--- config.mk ---
export PLATFORM = ihp-sg13g2
export DESIGN_NAME = pipe_ctrl
export DESIGN_NICKNAME = d
export VERILOG_FILES = /design/src/rtl/pipe_ctrl.sv
export SDC_FILE = /design/constraint.sdc
export NUM_CORES = 1
export LEC_CHECK = 0
export ABC_AREA = 1
export BUFFER_PORTS_ARGS = -buffer_cell sg13g2_buf_4
export CORE_MARGIN = 22
export CORE_UTILIZATION = 49
export CTS_CLUSTER_SIZE = 5
export DETAILED_ROUTE_END_ITERATION = 6
export MAX_ROUTING_LAYER = Metal4
export PLACE_DENSITY_LB_ADDON = 0.3
export SYNTH_ARGS = -nofsm -noshare
export SYNTH_HDL_FRONTEND = slang
export SYNTH_SLANG_ARGS = --single-unit
--- constraint.sdc ---
create_clock -name clk -period 1.45 [get_ports clk]
set_input_delay 0.0725 -clock clk [delete_from_list [all_inputs] [get_ports clk]]
set_output_delay 0.0725 -clock clk [all_outputs]
set_load 0.01 [all_outputs]
--- src/rtl/pipe_ctrl.sv ---
// pipe_ctrl: sequencing controller for the 5-stage pipeline state tracker.
// Generates the tracker's stall/en inputs from run, halt and hazard requests.
// It also keeps saturating retire/stall statistics and a sticky
// illegal-stage-code flag.
//
// Ports
//   clk         in   system clock, rising edge
//   rst         in   asynchronous reset, active low
//   state_flat  in   tracker stage vector, stage k at [3k+2:3k], stage 4 oldest
//   run_req     in   pulse: start / resume advancing
//   halt_req    in   pulse: freeze the pipeline
//   hz_req      in   pulse: hazard stall request
//   hz_cycles   in   requested stall length (0 -> 1, clipped to STALL_MAX)
//   clr_cnt     in   synchronous clear of counters and err
//   stall       out  tracker stall input (registered)
//   en          out  tracker enable input (registered)
//   retire_cnt  out  saturating count of WB retirements
//   stall_cnt   out  saturating count of stall cycles
//   err         out  sticky illegal stage code flag
//   ctrl_state  out  FSM state: IDLE=0, RUN=1, STALL=2, HALT=3
module pipe_ctrl #(
   parameter int STALL_MAX = 3,
   parameter int CNT_W     = 16
) (
   input  logic             clk,
   input  logic             rst,
   input  logic [14:0]      state_flat,
   input  logic             run_req,
   input  logic             halt_req,
   input  logic             hz_req,
   input  logic [2:0]       hz_cycles,
   input  logic             clr_cnt,
   output logic             stall,
   output logic             en,
   output logic [CNT_W-1:0] retire_cnt,
   output logic [CNT_W-1:0] stall_cnt,
   output logic             err,
   output logic [1:0]       ctrl_state
);

   // Stage codes shared with the tracker (NOP, IF, ID, EX, MEM, WB).
   localparam logic [2:0] C_NOP = 3'd0;
   localparam logic [2:0] C_WB  = 3'd5;
   localparam logic [2:0] SMAX  = 3'(STALL_MAX);

   typedef enum logic [1:0] {
      IDLE  = 2'd0,
      RUN   = 2'd1,
      STALL = 2'd2,
      HALT  = 2'd3
   } state_t;

   state_t     state;
   logic [2:0] rem;
   logic       halt_pend;
   logic [2:0] eff_len;
   logic [2:0] rem_dec;
   logic [2:0] rem_ext;
   logic       bad_code;
   logic       retire_ev;

   function automatic logic [CNT_W-1:0] sat_inc(input logic [CNT_W-1:0] v);
      return (&v) ? v : v + CNT_W'(1);
   endfunction

   // Codes are contiguous from NOP up to WB; anything above WB is illegal.
   function automatic logic code_legal(input logic [2:0] code);
      return (code >= C_NOP) && (code <= C_WB);
   endfunction

   always_comb begin
      if (hz_cycles == 3'd0)
         eff_len = 3'd1;
      else if (hz_cycles > SMAX)
         eff_len = SMAX;
      else
         eff_len = hz_cycles;
   end

   assign rem_dec = rem - 3'd1;
   // A new hazard during a stall may only lengthen it.
   assign rem_ext = (rem_dec > eff_len) ? rem_dec : eff_len;

   always_comb begin
      bad_code = 1'b0;
      for (int k = 0; k < 5; k++)
         if (!code_legal(state_flat[3*k +: 3]))
            bad_code = 1'b1;
   end

   assign retire_ev  = en && !stall && (state_flat[14:12] == C_WB);
   assign ctrl_state = state;

   always_ff @(posedge clk or negedge rst) begin
      if (!rst) begin
         state     <= IDLE;
         en        <= 1'b0;
         stall     <= 1'b0;
         rem       <= 3'd0;
         halt_pend <= 1'b0;
      end else begin
         case (state)
            IDLE: begin
               if (run_req) begin
                  state <= RUN;
                  en    <= 1'b1;
                  stall <= 1'b0;
               end
            end
            RUN: begin
               if (halt_req) begin
                  state     <= HALT;
                  en        <= 1'b0;
                  stall     <= 1'b0;
                  halt_pend <= 1'b0;
               end else if (hz_req) begin
                  state <= STALL;
                  rem   <= eff_len;
                  en    <= 1'b1;
                  stall <= 1'b1;
               end
            end
            STALL: begin
               if (halt_req)
                  halt_pend <= 1'b1;
               if (hz_req) begin
                  rem <= rem_ext;
               end else if (rem <= 3'd1) begin
                  // Last stall cycle: leave to HALT if one is pending
                  // (including one arriving on this very edge).
                  rem <= 3'd0;
                  if (halt_pend || halt_req) begin
                     state     <= HALT;
                     en        <= 1'b0;
                     stall     <= 1'b0;
                     halt_pend <= 1'b0;
                  end else begin
                     state <= RUN;
                     en    <= 1'b1;
                     stall <= 1'b0;
                  end
               end else begin
                  rem <= rem_dec;
               end
            end
            HALT: begin
               if (run_req) begin
                  state <= RUN;
                  en    <= 1'b1;
                  stall <= 1'b0;
               end
            end
            default: begin
               state <= IDLE;
               en    <= 1'b0;
               stall <= 1'b0;
            end
         endcase
      end
   end

   // Statistics: clr_cnt takes precedence over any same-cycle event.
   always_ff @(posedge clk or negedge rst) begin
      if (!rst) begin
         retire_cnt <= '0;
         stall_cnt  <= '0;
         err        <= 1'b0;
      end else if (clr_cnt) begin
         retire_cnt <= '0;
         stall_cnt  <= '0;
         err        <= 1'b0;
      end else begin
         if (retire_ev)
            retire_cnt <= sat_inc(retire_cnt);
         if (stall)
            stall_cnt <= sat_inc(stall_cnt);
         if (bad_code)
            err <= 1'b1;
      end
   end

endmodule

# [Yosys cells after proc, flatten, opt, wreduce, memory -nomap -nowiden]
# Cells that the tools add are included.
[classes] magnitude_cmp=8 n_eq_ne=13 bitwise_logic=0 multipliers=0 muxes=45 n_addsub=3 div_mod_pow=0 reduce_logical=18 shift=0
[op_table] op="$mux 16" count=6
[op_table] op="$add 16x1->16 const B" count=2
[op_table] op="$reduce_and 16->1" count=2
[op_table] op="$mux 1" count=21
[op_table] op="$mux 3" count=7
[op_table] op="$le 3x3->1 const B" count=5
[op_table] op="$ne 2x2->1 const B" count=7
[op_table] op="$mux 2" count=6
[op_table] op="$reduce_bool 2->1" count=4
[op_table] op="$pmux 1 s3" count=2
[op_table] op="$pmux 2 s3" count=1
[op_table] op="$pmux 3 s2" count=1
[op_table] op="$reduce_and 2->1" count=3
[op_table] op="$eq 2x2->1 const B" count=2
[op_table] op="$reduce_and 4->1" count=1
[op_table] op="$eq 3x3->1 const B" count=1
[op_table] op="$gt 3x2->1 const B" count=1
[op_table] op="$gt 3x3->1" count=1
[op_table] op="$le 3x1->1 const B" count=1
[op_table] op="$logic_not 3->1" count=1
[op_table] op="$ne 3x3->1 const B" count=1
[op_table] op="$reduce_and 3->1" count=1
[op_table] op="$sub 3x1->3 const B" count=1
[op_table] op="$eq 2x1->1 const B" count=1
[op_table] op="7 further kinds" count=8
[word_totals] elab_cells=95 inputBits=24 latchBits=0 mem_bits_rw=0 output_inout_bits=37 n_memories=0 rom_bits=0 regBits=41

# [Longest topological paths before layout]
# Gate-level depths: netlist (run 1).
[depth] ltp_word=8 ltp_mapped=11 ltp_nobuf=11

# [Worst setup path before layout (run 1)]
# Ideal clock, no wire load.
[synth_timing] path_kind="register -> register" from="reg retire_cnt[0]" to="reg retire_cnt[10]" path_stages_with_launch=12 period_less_slack_ns=1.568 setup_time_ns=0.118 setup_slack_ns=-0.118 required_time_ns=1.332 n_path_buf=1 arrival_time_ns=1.450 cell_sequence="dfrbpq_1 nand2_2 nor3_2 nand4_1 nor3_2 nand3_1 nor3_2 nand3_1 nand2_2 buf_8 nand3_1 nand2_1"
[synth_between] elab_chain_cells=4 word_cells_on_any_way=7
[synth_rtl] element="from (decl)" line="35" source="output logic [CNT_W-1:0] retire_cnt,"
[synth_rtl] element="from (signal assigned)" line="174" source="retire_cnt <= sat_inc(retire_cnt);"
[synth_rtl] element="$add 16x1->16" line="63" source="return (&v) ? v : v + CNT_W'(1);"
[synth_rtl] element="$mux 16" line="63"
[synth_rtl] element="$mux 16" line="173" source="if (retire_ev)"
[synth_rtl] element="$mux 16" line="168" source="end else if (clr_cnt) begin"
# Several ways; a longest one is shown, not always the timed one. The select of a mux whose other input is x is not followed.
# A chain may end at the register's enable or synchronous reset.

# [Worst setup path after layout (run 1)]
[layout_timing] from="reg retire_cnt[1]" to="reg retire_cnt[1]"
# Same word-level chain as after synthesis.

==> results of run 1 <==
## routing by layer
metal	vias up	share of wire [%]	track usage (%)	wire, µm
Metal4	0	2.1	0	198
Metal2	1096	59	18.50	5520
Metal5	-	0	-	0
Metal1	1332	-	-	-
Metal3	48	39	9.531	3664
## worst paths after layout
kind,startpoint,to,slack (ns),cells past startpoint
hold / removal,hz_req,rem[2]$_DFFE_PN0P_,0.06,3
min in group asynchronous,rst,en$_DFFE_PN0P_,0.23,2
setup reg to reg,retire_cnt[1]$_DFFE_PN0P_,retire_cnt[1]$_DFFE_PN0P_,-0.10,11
hold reg to reg,halt_pend$_DFFE_PN0P_,halt_pend$_DFFE_PN0P_,0.30,2
setup / recovery,retire_cnt[1]$_DFFE_PN0P_,retire_cnt[1]$_DFFE_PN0P_,-0.10,11
max in group asynchronous,rst,stall_cnt[14]$_DFFE_PN0P_,0.96,3
## cells in the mapped netlist
cell type	number	area [µm²]
nor3_1	21	190.5
nor3_2	6	97.98
nand3_1	36	326.6
buf_1	7	50.80
and2_1	2	18.14
a22oi_1	1	10.85
o21ai_1	10	90.72
buf_8	1	23.59
dfrbpq_1	41	2009
xor2_1	3	43.55
a21oi_1	13	117.9
nand2b_1	2	18.14
buf_2	2	18.14
nor2b_1	6	54.43
nand2_2	2	21.77
nand4_1	12	130.6
inv_1	44	239.5
nand2_1	64	464.5
a221oi_1	1	14.52
nor2_1	35	254.0
a21o_1	2	25.40
nand3b_1	1	12.70
xnor2_1	4	58.06
## cell families after synthesis
logic type                Yosys count  share of synthesized area [%]
buffers and inverters              54                          7.738
AOI/OAI and AO/OA                  27                          6.046
and+or+nand+nor                   187                          37.04
xor gates and xnor gates            7                          2.368
DFF                                41                          46.81
## cell usage in the layout (no fill, tap or decap)
cell       n
nand2_2   16
dfrbpq_2   8
a21o_1     2
nand3b_1   1
buf_8      5
nor3_1    18
o21ai_1   10
a21oi_2    3
nor3_2     9
a221oi_1   1
nor2_2     4
dfrbpq_1  33
inv_2      3
xor2_1     3
nand3_1   36
and2_1     1
nor2b_1    6
and2_2     1
buf_2      6
a22oi_1    1
buf_4     66
xnor2_1    4
nand2b_1   2
a21oi_1   10
inv_1     48
nand4_1   12
buf_1     58
nand2_1   50
nor2_1    31
## worst max-delay path: cells and delay by family, from the launching register on
kind / cells / cell delay [ns]
and+or+nand+nor: 10 / 1.12
buffers and inverters: 1 / 0.13
DFF: 1 / 0.20
## layout make-up
cell class                 count  area share [%]
clock buffer                   9           2.209
clock inverter                 7          0.6444
inverter                      44           4.142
multi-input combinational    221           34.77
sequential                    41           34.21
timing repair buffer         126           24.03
## through the flow
step | cells | instance area, µm² | TNS, ns
finish | 448 | 5913 | -1.106
detailed placement | 412 | 5429 | -0.4984
global placement | 412 | 5429 | -0.04647
global route | 448 | 5913 | -4.769
CTS | 439 | 5719 | -0.5238
floorplan | 316 | 4336 | -1.539
## state kept, by name (all words and copies together), names as in the netlist
register and count:
ctrl_state 2, en 1, err 1, halt_pend 1, rem 3, retire_cnt 16
stall 1, stall_cnt 16
## what timing repair did
item	4_1_cts	5_1_grt
resized for setup	5	30
hold buffers	0	0
setup buffers	11	10
pin swaps	18	17
hold endpoints to repair	0	0
endpoints found under the setup margin	23	32
## power breakdown
part | internal [µW] | switching [µW]
combinational | 284 | 333
clock | 242 | 263
sequential | 1680 | 73.7
==> impl_metrics.ini, run 1 <==
[status]
status = complete, but fails checks
violations = negative setup slack

[worst_setup_path]
critPathCaptureType = register
cp-start-kind = register
crit_fanout = 8
required_ns = 1.56
worst_path_max_delay_cell = dfrbpq_2
worstPathCellList = nand2_2 -> nor3_2 -> nand4_1 -> nor3_2 -> nand3_1 -> nor3_2 -> nand3_1 -> nand2_2 -> buf_2 -> nand3_1 -> nand2_1
max_stage_delay_ns = 0.20
timing_worst_setup_path_type = reg -> reg
cp.arrival_ns = 1.66

[detailed_routing]
routed_via_density = 5.527
avgRoutedWirePerCell_um = 20.94
drt_first_pass_iters = 4
ant_nets = 0
drt-total-wl_mm = 9.383
num_vias = 2476
drt_iter0_drc = 163
drcViolationCount = 0

[power]
vdd_drop_max_mv = 6.013
cellPowerDensity_nw_per_um2 = 487.1
total_power_uw = 2880
p_leak_uw = 0.1940

[cells_and_area]
area_delta_synth_final_pct = 37.80
fillers = 438
num_antenna_cells = 0
utilization_pct = 70.00
multi_input_area_um2 = 2056
drive_above_1_share_pct = 27.01
regArea_um2 = 2023
fin_nets = 467

[sta]
fmax_mhz = 644.4
fin_crit_ns = 1.552
rsz0062_at_grt = true
final.period_utilization_pct = 107.0
clock_skew_ns = 0.005714
relSlewSlack_pct = 90.84
finalHoldViolCount = 0
holdWs_ns = 0.06167
slew_viol_final = 0
worstMarginPinSlew_ns = 0.2296
drv_fanout = 0
finalSetupViolCount = 19
setup_slack_ns = -0.1017

[global_route]
grt_util_all_layers_pct = 9.364
grt_max_degree = 9
overflow = 0
antenna_found_initial = 0
first_global_vias = 2358
grt_pass1_wl_mm = 14.57

[cts]
insertion_delay_ns = 0.23
cts_tree = done
root_buffer = buf_4
clkTransAtPathRegs_ns = 0.04
cts_max_level = 3
cts_made_buffers = 9
clock_path_buffers = 2
cts.sinks = 41

[placed_design]
dpl.hpwl_mm = 7.181
io_buffers = 56
place.gp.congestion = 0.6254
post-place-ws_ns = -0.08190

[floorplan]
dieHeight_um = 137.6
taps = 0
num_io_pins = 61
rows = 24
start_util_pct = 50.79
core_um2 = 8448
die_w_um = 137.6
die-area_um2 = 18930

[synth]
synth_area_um2 = 4291
postSynthAreaPerCell_um2 = 13.58
synth_fp_nets = 340
ys_ff_latch = 41
synth_warnings = 1
yosysUniqueCellTypes = 23
synth-seq-area-share_pct = 46.81
postSynthCellCount = 316

[min_path]
holdCritPathClass = in -> reg

[run]
drv_cap = 0
(Power assumes the default switching activity.)
==> run 2: changes to the inputs <==
--- a/config.mk
+++ b/config.mk
@@ -5,7 +5,6 @@
 export SDC_FILE = /design/constraint.sdc
 export NUM_CORES = 1
 export LEC_CHECK = 0
-export ABC_AREA = 1
 export BUFFER_PORTS_ARGS = -buffer_cell sg13g2_buf_4
 export CORE_MARGIN = 22
 export CORE_UTILIZATION = 49
@@ -13,6 +12,7 @@
 export DETAILED_ROUTE_END_ITERATION = 6
 export MAX_ROUTING_LAYER = Metal4
 export PLACE_DENSITY_LB_ADDON = 0.3
+export SKIP_LAST_GASP = 1
 export SYNTH_ARGS = -nofsm -noshare
 export SYNTH_HDL_FRONTEND = slang
 export SYNTH_SLANG_ARGS = --single-unit
==> impl_metrics.ini, run 2 <==
[global_route]
grt_util_all_layers_pct = 8.856
antenna_found_initial = 0
grt_max_degree = 9
grt_pass1_wl_mm = 12.77
first_global_vias = 2059
overflow = 0

[floorplan]
taps = 0
num_io_pins = 61
start_util_pct = 49.80
die_w_um = 135.7
core_um2 = 8274
die-area_um2 = 18410
rows = 24
dieHeight_um = 135.7

[worst_setup_path]
worst-path-stages = 6
cp.arrival_ns = 1.46
cp-start-kind = register
timing_worst_setup_path_type = reg -> reg
crit_buf_inv = 1
r2r_end = retire_cnt[12]$_DFFE_PN0P_
max_stage_delay_ns = 0.31
crit_family = simple AND/OR/NAND/NOR gates
required_ns = 1.56
reg2reg_depth = 6
crit_fanout = 5
regToRegSetupSlack_ns = 0.10
worst_path_max_delay_cell = or4_1
r2r-start = retire_cnt[1]$_DFFE_PN0P_
critPathCaptureType = register
worstPathCellList = nand4_1 -> or4_1 -> buf_1 -> nor4_2 -> xnor2_1 -> nor2_1

[detailed_routing]
ant_nets = 0
drt_iter0_drc = 92
drt_first_pass_iters = 4
num_vias = 2075
route.metal4.wl_um = 137
drt-total-wl_mm = 8.238
routed_via_density = 5.895
wl_metal2_mm = 4.653
metal3WireLength_mm = 3.447
avgRoutedWirePerCell_um = 23.40
drcViolationCount = 0

[sta]
fin_crit_ns = 1.347
clock_skew_ns = 0.004549
drv_fanout = 0
worstMarginPinSlew_ns = 0.2351
final.period_utilization_pct = 92.92
finalSetupViolCount = 0
finalHoldViolCount = 0
setup_slack_ns = 0.1026
rsz0062_at_grt = false
fmax_mhz = 742.2
fin_tns_setup_ns = 0
relSlewSlack_pct = 90.62
slew_viol_final = 0

[synth]
synth_warnings = 1
postSynthAreaPerCell_um2 = 15.67
synth_comb_area_leader = simple AND/OR/NAND/NOR gates
netlist.area_leader.share_pct = 48.75
synth.most_common_cell = dfrbpq_1
synth-seq-area-share_pct = 48.75
synth_fp_nets = 287
yosys-top-cells-area = dfrbpq_1, nor2_1, a21oi_1
ys.flop_type = dfrbpq_1
yosysUniqueCellTypes = 30
synth_mux_area_share_pct = 2.246
synth_common_cells = dfrbpq_1, nor2_1, a21oi_1
synth_area_um2 = 4121
yosysTopAreaCell = dfrbpq_1
synthSimpleGateAreaFrac_pct = 30.38
ys_ff_latch = 41
synth_compound_gate_area_share_pct = 12.32
postSynthCellCount = 263
synthXorXnorAreaFrac_pct = 2.466

[cts]
cts_tree = done
root_buffer = buf_4
clock_path_buffers = 2
cts.sinks = 41
cts_repair_resize_count = 0
cts_made_buffers = 9
clkTransAtPathRegs_ns = 0.05
cts_max_level = 3
insertion_delay_ns = 0.23

[cells_and_area]
final_cells = 352
layout_common_cells = buf_4, dfrbpq_1, nor2_1, inv_1, buf_1
area_delta_synth_final_pct = 26.90
fillers = 428
layout_commonest_cell = buf_4
fin_nets = 371
drive_above_1_share_pct = 20.45
num_antenna_cells = 0
reg.largest.list = retire_cnt (16), stall_cnt (16), rem (3)

[power]
switching_share_pct = 22.27
pwr-share-clk_pct = 18.2
intPower_uw = 2175
cellPowerDensity_nw_per_um2 = 535.0
seq_power_share_pct = 62.1
p_sw_uw = 623.0
vdd_drop_max_mv = 4.656
combPwrFrac_pct = 19.7
p_leak_uw = 0.2231

[placed_design]
place.gp.congestion = 0.6298
io_buffers = 56
dpl.hpwl_mm = 6.674
place_inst = 332
post-place-ws_ns = 0.1299

[status]
status = finished, final reports clean

[run]
drv_cap = 0

[min_path]
holdCritPathClass = in -> async
-- run 2: routing by layer --
metal   GRT usage (%)  share of wire [%]  vias to the layer above
Metal2          17.22                 56                      917
Metal5              -                  0                        -
Metal4              0                1.7                        0
Metal1              -                  -                     1135
Metal3          9.222                 42                       23
-- run 2: cells by family (layout without fill, tap and decap cells) --
group / Yosys count / after routing
AND/OR/NAND/NOR: 134 / 134
XOR/XNOR: 7 / 7
multiplexers: 5 / 5
flip-flops: 41 / 41
AO/OA/AOI/OAI: 51 / 51
buffers and inverters: 25 / 114
-- run 2: final cells by class --
cell class | instances | area (µm²) | area share (%)
inverter | 17 | 92.53 | 1.770
clock buffer | 9 | 130.6 | 2.498
multi-input combinational | 197 | 1954 | 37.37
sequential | 41 | 2009 | 38.41
clock inverter | 7 | 38.10 | 0.7287
timing repair buffer | 81 | 1005 | 19.22
-- run 2: worst max path at each step --
stage	from	to	slack, ns
after floorplan	stall_cnt[4]$_DFFE_PN0P_	stall_cnt[13]$_DFFE_PN0P_	0.27
after global routing	retire_cnt[1]$_DFFE_PN0P_	retire_cnt[13]$_DFFE_PN0P_	0.002
final	retire_cnt[1]$_DFFE_PN0P_	retire_cnt[12]$_DFFE_PN0P_	0.10
after global placement	retire_cnt[1]$_DFFE_PN0P_	retire_cnt[12]$_DFFE_PN0P_	0.20
after detailed placement	retire_cnt[1]$_DFFE_PN0P_	retire_cnt[12]$_DFFE_PN0P_	0.13
after CTS	retire_cnt[1]$_DFFE_PN0P_	retire_cnt[12]$_DFFE_PN0P_	0.10
-- run 2: per-stage QoR --
| stage | utilization (%) | total power (µW) | instance area (µm²) | hold WS, ns |
|---|---|---|---|---|
| floorplan | - | 2080 | 4121 | 0.1695 |
| global placement | 60.70 | 2298 | 5022 | 0.2185 |
| detailed placement | 60.70 | 2310 | 5022 | 0.2218 |
| CTS | 62.94 | 2819 | 5207 | 0.02612 |
| global route | 63.20 | 2939 | 5229 | 0.01187 |
| finish | 63.20 | 2798 | 5229 | 0.03671 |
-- run 2: power by group through the flow --
| stage | clock network, µW | logic, µW | registers [µW] |
|---|---|---|---|
| finish | 509 | 550 | 1740 |
| global route | 577 | 611 | 1750 |
| CTS | 527 | 552 | 1740 |
| detailed placement | 0 | 550 | 1760 |
| global placement | 0 | 540 | 1760 |
| floorplan | 0 | 313 | 1770 |
-- run 2: repair_timing --
action	4_1_cts	5_1_grt
hold endpoints to repair	1	0
endpoints found under the setup margin	0	1
setup buffers	0	3
hold buffers	1	0
